### config.mk
export PLATFORM = asap7
export DESIGN_NAME = hart_ctrl_flat
export DESIGN_NICKNAME = d
export VERILOG_FILES = /design/src/rtl/hart_ctrl_if.sv /design/src/rtl/hart_ctrl.sv /design/src/flat_wrapper.sv
export SDC_FILE = /design/constraint.sdc
export NUM_CORES = 1
export LEC_CHECK = 0
export BUFFER_PORTS_ARGS = -buffer_cell BUFx2_ASAP7_75t_R
export CAP_MARGIN = 20
export CORE_MARGIN = 0.5
export CORE_UTILIZATION = 32
export CORNER = BC
export CTS_CLUSTER_SIZE = 40
export DETAILED_ROUTE_END_ITERATION = 10
export GPL_TIMING_DRIVEN = 0
export PLACE_DENSITY = 0.79
export SETUP_SLACK_MARGIN = 10.0
export SLEW_MARGIN = 5
export SYNTH_ARGS = -nofsm -noshare
export SYNTH_HDL_FRONTEND = slang
export SYNTH_SLANG_ARGS = --single-unit
### constraint.sdc
# times in ps, capacitances in fF
create_clock -name clk_i -period 161 [get_ports clk_i]
set_clock_uncertainty 5 [all_clocks]
set_input_delay 8.05 -clock clk_i [delete_from_list [all_inputs] [get_ports clk_i]]
set_output_delay 8.05 -clock clk_i [all_outputs]
set_load 2 [all_outputs]
### src/rtl/hart_ctrl_if.sv
// Bus bundle between a hart-boot master and the hart_ctrl block.
// The platform package providing the default debug boot-ROM address comes first.
package cei_mochila_pkg;
   localparam logic [31:0] DEBUG_BOOTROM_START_ADDRESS = 32'h1A11_0000;
endpackage

interface hart_ctrl_if #(
   parameter int unsigned NHARTS = 3
);
   logic                     start_i;
   logic [NHARTS-1:0]        hart_mask_i;
   logic [NHARTS-1:0]        stop_i;
   logic [NHARTS-1:0]        core_sleep_i;
   logic [NHARTS-1:0][31:0]  irq_i;
   logic [NHARTS-1:0]        debug_req_i;
   logic [NHARTS-1:0]        fetch_enable_o;
   logic [NHARTS-1:0]        clk_en_o;
   logic [NHARTS-1:0][31:0]  boot_addr_o;
   logic [NHARTS-1:0][31:0]  hart_id_o;
   logic [NHARTS-1:0]        running_o;
   logic                     busy_o;

   modport master (
      output start_i, hart_mask_i, stop_i, core_sleep_i, irq_i, debug_req_i,
      input  fetch_enable_o, clk_en_o, boot_addr_o, hart_id_o, running_o, busy_o
   );

   modport slave (
      input  start_i, hart_mask_i, stop_i, core_sleep_i, irq_i, debug_req_i,
      output fetch_enable_o, clk_en_o, boot_addr_o, hart_id_o, running_o, busy_o
   );
endinterface

### src/rtl/hart_ctrl.sv
// Staggered multi-hart boot sequencer with per-hart run/stop control and
// sleep-driven clock gating that reopens combinationally on any wake source.
module hart_ctrl #(
   parameter int unsigned NHARTS      = 3,
   parameter logic [31:0] BOOT_ADDR   = cei_mochila_pkg::DEBUG_BOOTROM_START_ADDRESS,
   parameter logic [31:0] HARTID_BASE = 32'h0,
   parameter int unsigned STAGGER     = 4,
   parameter int unsigned SLEEP_HOLD  = 8
) (
   input  logic        clk_i,
   input  logic        rst_ni,
   hart_ctrl_if.slave  bus
);

   localparam int unsigned SW = (STAGGER    > 1) ? $clog2(STAGGER)    : 1;
   localparam int unsigned CW = (SLEEP_HOLD > 1) ? $clog2(SLEEP_HOLD) : 1;
   localparam logic [SW-1:0] GAP_RELOAD = SW'(STAGGER - 1);
   localparam logic [CW-1:0] HOLD_LAST  = CW'(SLEEP_HOLD - 1);

   typedef enum logic       {SEQ_IDLE, SEQ_STAGGER} seq_state_e;
   typedef enum logic [1:0] {HART_OFF, HART_RUN, HART_GATED} hart_state_e;

   seq_state_e        r_seq, w_seq_nxt;
   logic [NHARTS-1:0] r_pend, w_pend_nxt;
   logic [SW-1:0]     r_gap, w_gap_nxt;
   logic [NHARTS-1:0] w_pick, w_seq_en;

   // NOTE: sequential state uses non-blocking assignments so every flop samples pre-edge values.
   always_ff @(posedge clk_i or negedge rst_ni) begin
      if (!rst_ni) begin
         r_seq  <= SEQ_IDLE;
         r_pend <= '0;
         r_gap  <= '0;
      end else begin
         r_seq  <= w_seq_nxt;
         r_pend <= w_pend_nxt;
         r_gap  <= w_gap_nxt;
      end
   end

   // Lowest pending hart; unmasked harts are skipped without spending a cycle.
   assign w_pick = r_pend & (~r_pend + NHARTS'(1));

   // NOTE: every always_comb output gets a default first so no latch is inferred.
   always_comb begin
      w_seq_nxt  = r_seq;
      w_pend_nxt = r_pend;
      w_gap_nxt  = r_gap;
      case (r_seq)
         SEQ_IDLE: begin
            if (bus.start_i && (|bus.hart_mask_i)) begin
               w_seq_nxt  = SEQ_STAGGER;
               w_pend_nxt = bus.hart_mask_i;
               w_gap_nxt  = '0;
            end
         end
         SEQ_STAGGER: begin
            if (r_gap == '0) begin
               w_pend_nxt = r_pend & ~w_pick;
               w_gap_nxt  = GAP_RELOAD;
               if ((r_pend & ~w_pick) == '0) w_seq_nxt = SEQ_IDLE;
            end else begin
               w_gap_nxt = r_gap - SW'(1);
            end
         end
         default: w_seq_nxt = SEQ_IDLE;
      endcase
   end

   always_comb begin
      w_seq_en = '0;
      if (r_seq == SEQ_STAGGER && r_gap == '0) w_seq_en = w_pick;
   end

   assign bus.busy_o = (r_seq == SEQ_STAGGER);

   for (genvar h = 0; h < NHARTS; h++) begin : g_hart
      hart_state_e   r_st, w_st_nxt;
      logic [CW-1:0] r_cnt, w_cnt_nxt;
      logic          w_wake, w_fetch, w_run, w_clk_en;
      logic          w_unused_irq_lo;

      // Only the fast interrupt lines can pull a gated hart back.
      assign w_wake = (|bus.irq_i[h][31:16]) | bus.debug_req_i[h] | ~bus.core_sleep_i[h];
      assign w_unused_irq_lo = ^bus.irq_i[h][15:0];

      always_ff @(posedge clk_i or negedge rst_ni) begin
         if (!rst_ni) begin
            r_st  <= HART_OFF;
            r_cnt <= '0;
         end else begin
            r_st  <= w_st_nxt;
            r_cnt <= w_cnt_nxt;
         end
      end

      always_comb begin
         w_st_nxt  = r_st;
         w_cnt_nxt = '0;
         case (r_st)
            HART_OFF: begin
               if (w_seq_en[h] && !bus.stop_i[h]) w_st_nxt = HART_RUN;
            end
            HART_RUN: begin
               if (bus.stop_i[h]) begin
                  w_st_nxt = HART_OFF;
               end else if (bus.core_sleep_i[h]) begin
                  if (r_cnt == HOLD_LAST) w_st_nxt  = HART_GATED;
                  else                    w_cnt_nxt = r_cnt + CW'(1);
               end
            end
            HART_GATED: begin
               if (bus.stop_i[h]) w_st_nxt = HART_OFF;
               else if (w_wake)   w_st_nxt = HART_RUN;
            end
            default: w_st_nxt = HART_OFF;
         endcase
      end

      always_comb begin
         w_fetch  = (r_st != HART_OFF);
         w_run    = (r_st == HART_RUN);
         w_clk_en = !((r_st == HART_GATED) && !w_wake);
      end

      assign bus.fetch_enable_o[h] = w_fetch;
      assign bus.running_o[h]      = w_run;
      assign bus.clk_en_o[h]       = w_clk_en;
      assign bus.boot_addr_o[h]    = BOOT_ADDR;
      assign bus.hart_id_o[h]      = HARTID_BASE + 32'(h);
   end

endmodule

### src/flat_wrapper.sv
// flat-port wrapper written by rule: the top's interface ports become plain ports
module hart_ctrl_flat 
#(
   parameter int unsigned NHARTS      = 3,
   parameter logic [31:0] BOOT_ADDR   = cei_mochila_pkg::DEBUG_BOOTROM_START_ADDRESS,
   parameter logic [31:0] HARTID_BASE = 32'h0,
   parameter int unsigned STAGGER     = 4,
   parameter int unsigned SLEEP_HOLD  = 8
)
  (clk_i, rst_ni, bus_start_i, bus_hart_mask_i, bus_stop_i, bus_core_sleep_i, bus_irq_i, bus_debug_req_i, bus_fetch_enable_o, bus_clk_en_o, bus_boot_addr_o, bus_hart_id_o, bus_running_o, bus_busy_o);
  hart_ctrl_if #(.NHARTS(NHARTS)) bus_i ();
  input  logic clk_i;
  input  logic rst_ni;
  input wire logic [$bits(bus_i.start_i)-1:0] bus_start_i;
  input wire logic [$bits(bus_i.hart_mask_i)-1:0] bus_hart_mask_i;
  input wire logic [$bits(bus_i.stop_i)-1:0] bus_stop_i;
  input wire logic [$bits(bus_i.core_sleep_i)-1:0] bus_core_sleep_i;
  input wire logic [$bits(bus_i.irq_i)-1:0] bus_irq_i;
  input wire logic [$bits(bus_i.debug_req_i)-1:0] bus_debug_req_i;
  output wire logic [$bits(bus_i.fetch_enable_o)-1:0] bus_fetch_enable_o;
  output wire logic [$bits(bus_i.clk_en_o)-1:0] bus_clk_en_o;
  output wire logic [$bits(bus_i.boot_addr_o)-1:0] bus_boot_addr_o;
  output wire logic [$bits(bus_i.hart_id_o)-1:0] bus_hart_id_o;
  output wire logic [$bits(bus_i.running_o)-1:0] bus_running_o;
  output wire logic [$bits(bus_i.busy_o)-1:0] bus_busy_o;
  assign bus_i.start_i = bus_start_i;
  assign bus_i.hart_mask_i = bus_hart_mask_i;
  assign bus_i.stop_i = bus_stop_i;
  assign bus_i.core_sleep_i = bus_core_sleep_i;
  assign bus_i.irq_i = bus_irq_i;
  assign bus_i.debug_req_i = bus_debug_req_i;
  assign bus_fetch_enable_o = bus_i.fetch_enable_o;
  assign bus_clk_en_o = bus_i.clk_en_o;
  assign bus_boot_addr_o = bus_i.boot_addr_o;
  assign bus_hart_id_o = bus_i.hart_id_o;
  assign bus_running_o = bus_i.running_o;
  assign bus_busy_o = bus_i.busy_o;
  hart_ctrl #(.NHARTS(NHARTS), .BOOT_ADDR(BOOT_ADDR), .HARTID_BASE(HARTID_BASE), .STAGGER(STAGGER), .SLEEP_HOLD(SLEEP_HOLD)) u_core (.clk_i(clk_i), .rst_ni(rst_ni), .bus(bus_i));
endmodule
==> results by group <==
Synthesis
  – Synth cell types: 32
  – Synth top area share: 0.447
  – Ys Warns: 1
  – Synth top cells by count: BUFx2, DFFASRHQNx1, INVx1, OR4x1, AND3x1
  – #FFs+latches synth: 21
  – Avg Cell Area, Syn: a little under 0.1 um2
  – Fraction of registers with async set or reset after synthesis: 1.00
  – Seq/Total Area, Yosys: 0.241
  – Mapped Area: 33.0 um2
  – Area leader, netlist: BUFx2
  – Synth Flop Type: DFFASRHQNx1
  – Most frequent cell after synthesis: BUFx2
  – Largest cells by area after synthesis: BUFx2, DFFASRHQNx1, OR4x1
  – Cells after Synth: roughly 330

Route
  – Via count: 3,156
  – M2 Wirelength: about 230 um
  – Routed length on M4: 136 um
  – DR iter-0 viols: 37
  – Routed wire per std cell: 1.04 um
  – Vias per cell: 4.29
  – Wire length on M3: 331 um
  – Post-Route WL: about 770 um
  – # DRC: 0
  – Final ANT Viol Nets: 0
  – Pre-Repair DR Iteration Count: 2

Clock network
  – CTS tree: built
  – Clk sink count: 21
  – H-tree levels: 1
  – Clk buf depth: 2
  – CTS buffer count: 3
  – Clock Pin Slew Worst Setup and Hold Paths: 27 ps
  – Clk Latency, worst-skew pair: 35 ps
  – Root buffer cell: BUFx2

Global routing
  – Number of global-route vias before repair: 3,183
  – First-pass GRT wire length: 1.22 mm
  – Largest net degree at the start of global routing: 22
  – Gr ovfl total: 0
  – Gr usage total: 0.0724

Worst setup path
  – CP endpoint kind: output port
  – Startpoint Class: flip-flop
  – Critical Path Max Stage Delay: 46 ps
  – Crit. path cell count: 5
  – CP Cell Sequence: OR4x1 -> OR5x1 -> OR3x2 -> BUFx3 -> BUFx6f
  – Crit path max-delay family: simple AND/OR/NAND/NOR gates
  – Worst-path fanout max: 2
  – Worst Path Arrival: 187 ps
  – R2R depth: 5
  – Slowest-stage cell, CP: DFFASRHQNx1
  – Crit path kind: flip-flop to output port
  – Critical path origin: u_core.g_hart[2].r_st[1]$_DFFE_PN0P_
  – Worst path buffer plus inverter count: 2
  – Req. time, crit path: 148 ps
  – Reg2reg start: u_core.g_hart[2].r_st[1]$_DFFE_PN0P_

Power
  – Logic pwr share: 0.678
  – Power Density: ~18,000 nW/um2
  – Switching Share: 0.398
  – Peak supply drop: 0.00618 V
  – Static Leak: 32.5 nW
  – Clock power frac: 0.094
  – Pint: between 600 and 700 uW
  – Reg power frac: 0.228
  – Net Sw Power: 400 uW
  – Tot Pwr: ~1.0 mW

Placed design
  – Dpl hpwl: 665 um
  – Pre-CTS WS: -20.3 ps
  – Port bufs: 72
  – Final Wtd Congestion: between 0.5 and 0.6

Layout
  – Multi-input gate area: about 9.6 um2
  – Proportion of layout cells with a drive suffix above 1: 0.520
  – Register area: 7.96 um2
  – Layout Nets: ~770
  – # diodes: 0
  – Fillers: roughly 550
  – Layout area overhead: 65.6%

Floorplan
  – Std cell rows: 37
  – Die Y: ~11 um
  – Die W: 11.2 um
  – Io pins: 313
  – Die area: 124 um2
  – Core ar.: 101 um2
  – Starting Density: 0.327

Hold path
  – HP Start: bus_core_sleep_i[1]
  – Hold Path Depth: 4
  – Hold WC Path Type: primary input to flip-flop

STA
  – RSZ-0062 raised after global routing: true
  – Period utilization: 1.24
  – Pin slew with the least headroom to its limit: 72.3 ps
  – Final hold vios: 0
  – Tmin final: 200 ps
  – Final setup fails: 3
  – Setup WS post-layout: -38.6 ps
  – Fmax: approximately 5000 MHz
  – Final slew viol count: 0
  – Relative slew slack: 0.774

Status
  – Run status: finished with violations
  – Failing checks: setup timing

Job
  – Max-cap viol count: 0
## cell families (layout without fill, tap and decap cells)
kind of cell	Yosys count	after routing	share of synthesized area
AOI/OAI and AO/OA	23	23	0.0809
other	2	213	0.00265
and+or+nand+nor	59	59	0.172
xor gates and xnor gates	4	4	0.0195
buffers and inverters	223	341	0.480
DFF	21	21	0.241
adders and majority gates	1	1	0.00398
## area by class of cell
type | instances | share of cell area
Clock buffer | 4 | 0.00534
Tap cell | 74 | 0.0395
Inverter | 19 | 0.0163
Sequential cell | 21 | 0.146
Multi-Input combinational cell | 87 | 0.176
Tie cell | 213 | 0.171
Buffer | 201 | 0.275
Timing Repair Buffer | 117 | 0.171
## tightest hold or removal path: stages
cell,delay [ps]
BUFx2,11
BUFx2,13
BUFx2,14
AND3x1,11
## layout by cell type, fill, tap and decap left out, types with 4 or more instances in the layout
master and instances:
DFFASRHQNx1 21, INVx1 18, BUFx6f 11, AND3x1 10
OAI21x1 5, OR3x1 8, AOI21x1 4, AND2x2 4
TIEHIx1 38, AO21x1 6, BUFx3 26, TIELOx1 175
OR4x1 16, BUFx2 285
## flip-flops by register name, summed over array words and instances (netlist names)
signal,cells
u_core.g_hart.r_cnt,9
u_core.r_gap,2
u_core.r_pend,3
u_core.bus.busy_o,1
u_core.g_hart.r_st,6
## power groups by stage
stage               Sequential, mW  Combinational (mW)  Clock [mW]
floorplan                    0.236               0.439           0
global placement             0.239               0.524           0
detailed placement           0.241               0.528           0
CTS                          0.229               0.632      0.0946
global route                 0.231               0.712       0.101
finish                       0.229               0.683      0.0944
## per-stage QoR
step | cells | utilization | TNS [ps] | hold WS (ps) | cell area, um2
global route | 736 | 0.541 | -85.1 | 1.05 | 54.6
finish | 736 | 0.541 | -68.0 | 1.48 | 54.6
CTS | 733 | 0.534 | -79.2 | 0.941 | 53.9
detailed placement | 690 | 0.492 | -39.3 | 12.1 | 49.6
global placement | 690 | 0.492 | -35.4 | 11.6 | 49.6
floorplan | 544 | - | -1.71 | -13.9 | 42.2
## metal layers
metal,part of all wire,track usage,up-vias
M1,-,-,1325
M2,0.30,0.128,1373
M3,0.43,0.142,332
M4,0.18,0.0439,126
M5,0.094,0.0420,0
M6,0,0,0
M7,0,0,-
## final timing paths
path | end | slack (ps)
max | bus_clk_en_o[2] | -39
min | u_core.g_hart[1].r_cnt[1]$_DFF_PN0_ | 1
max reg2reg | u_core.g_hart[2].r_st[1]$_DFFE_PN0P_ | -2
min reg2reg | u_core.g_hart[2].r_cnt[2]$_DFF_PN0_ | 48
max in group asynchronous | u_core.g_hart[0].r_st[1]$_DFFE_PN0P_ | 124
min in group asynchronous | u_core.g_hart[2].r_cnt[0]$_DFF_PN0_ | 8
## timing repair
item,CTS,global route
endpoints found under the setup margin,12,16
hold buffers,25,0
cloned,0,0
pin swaps,13,9
endpoints found under the hold margin,39,0
setup buffers,16,6
gates resized for setup,23,11
No activity file was read; power rests on OpenSTA's default activity.
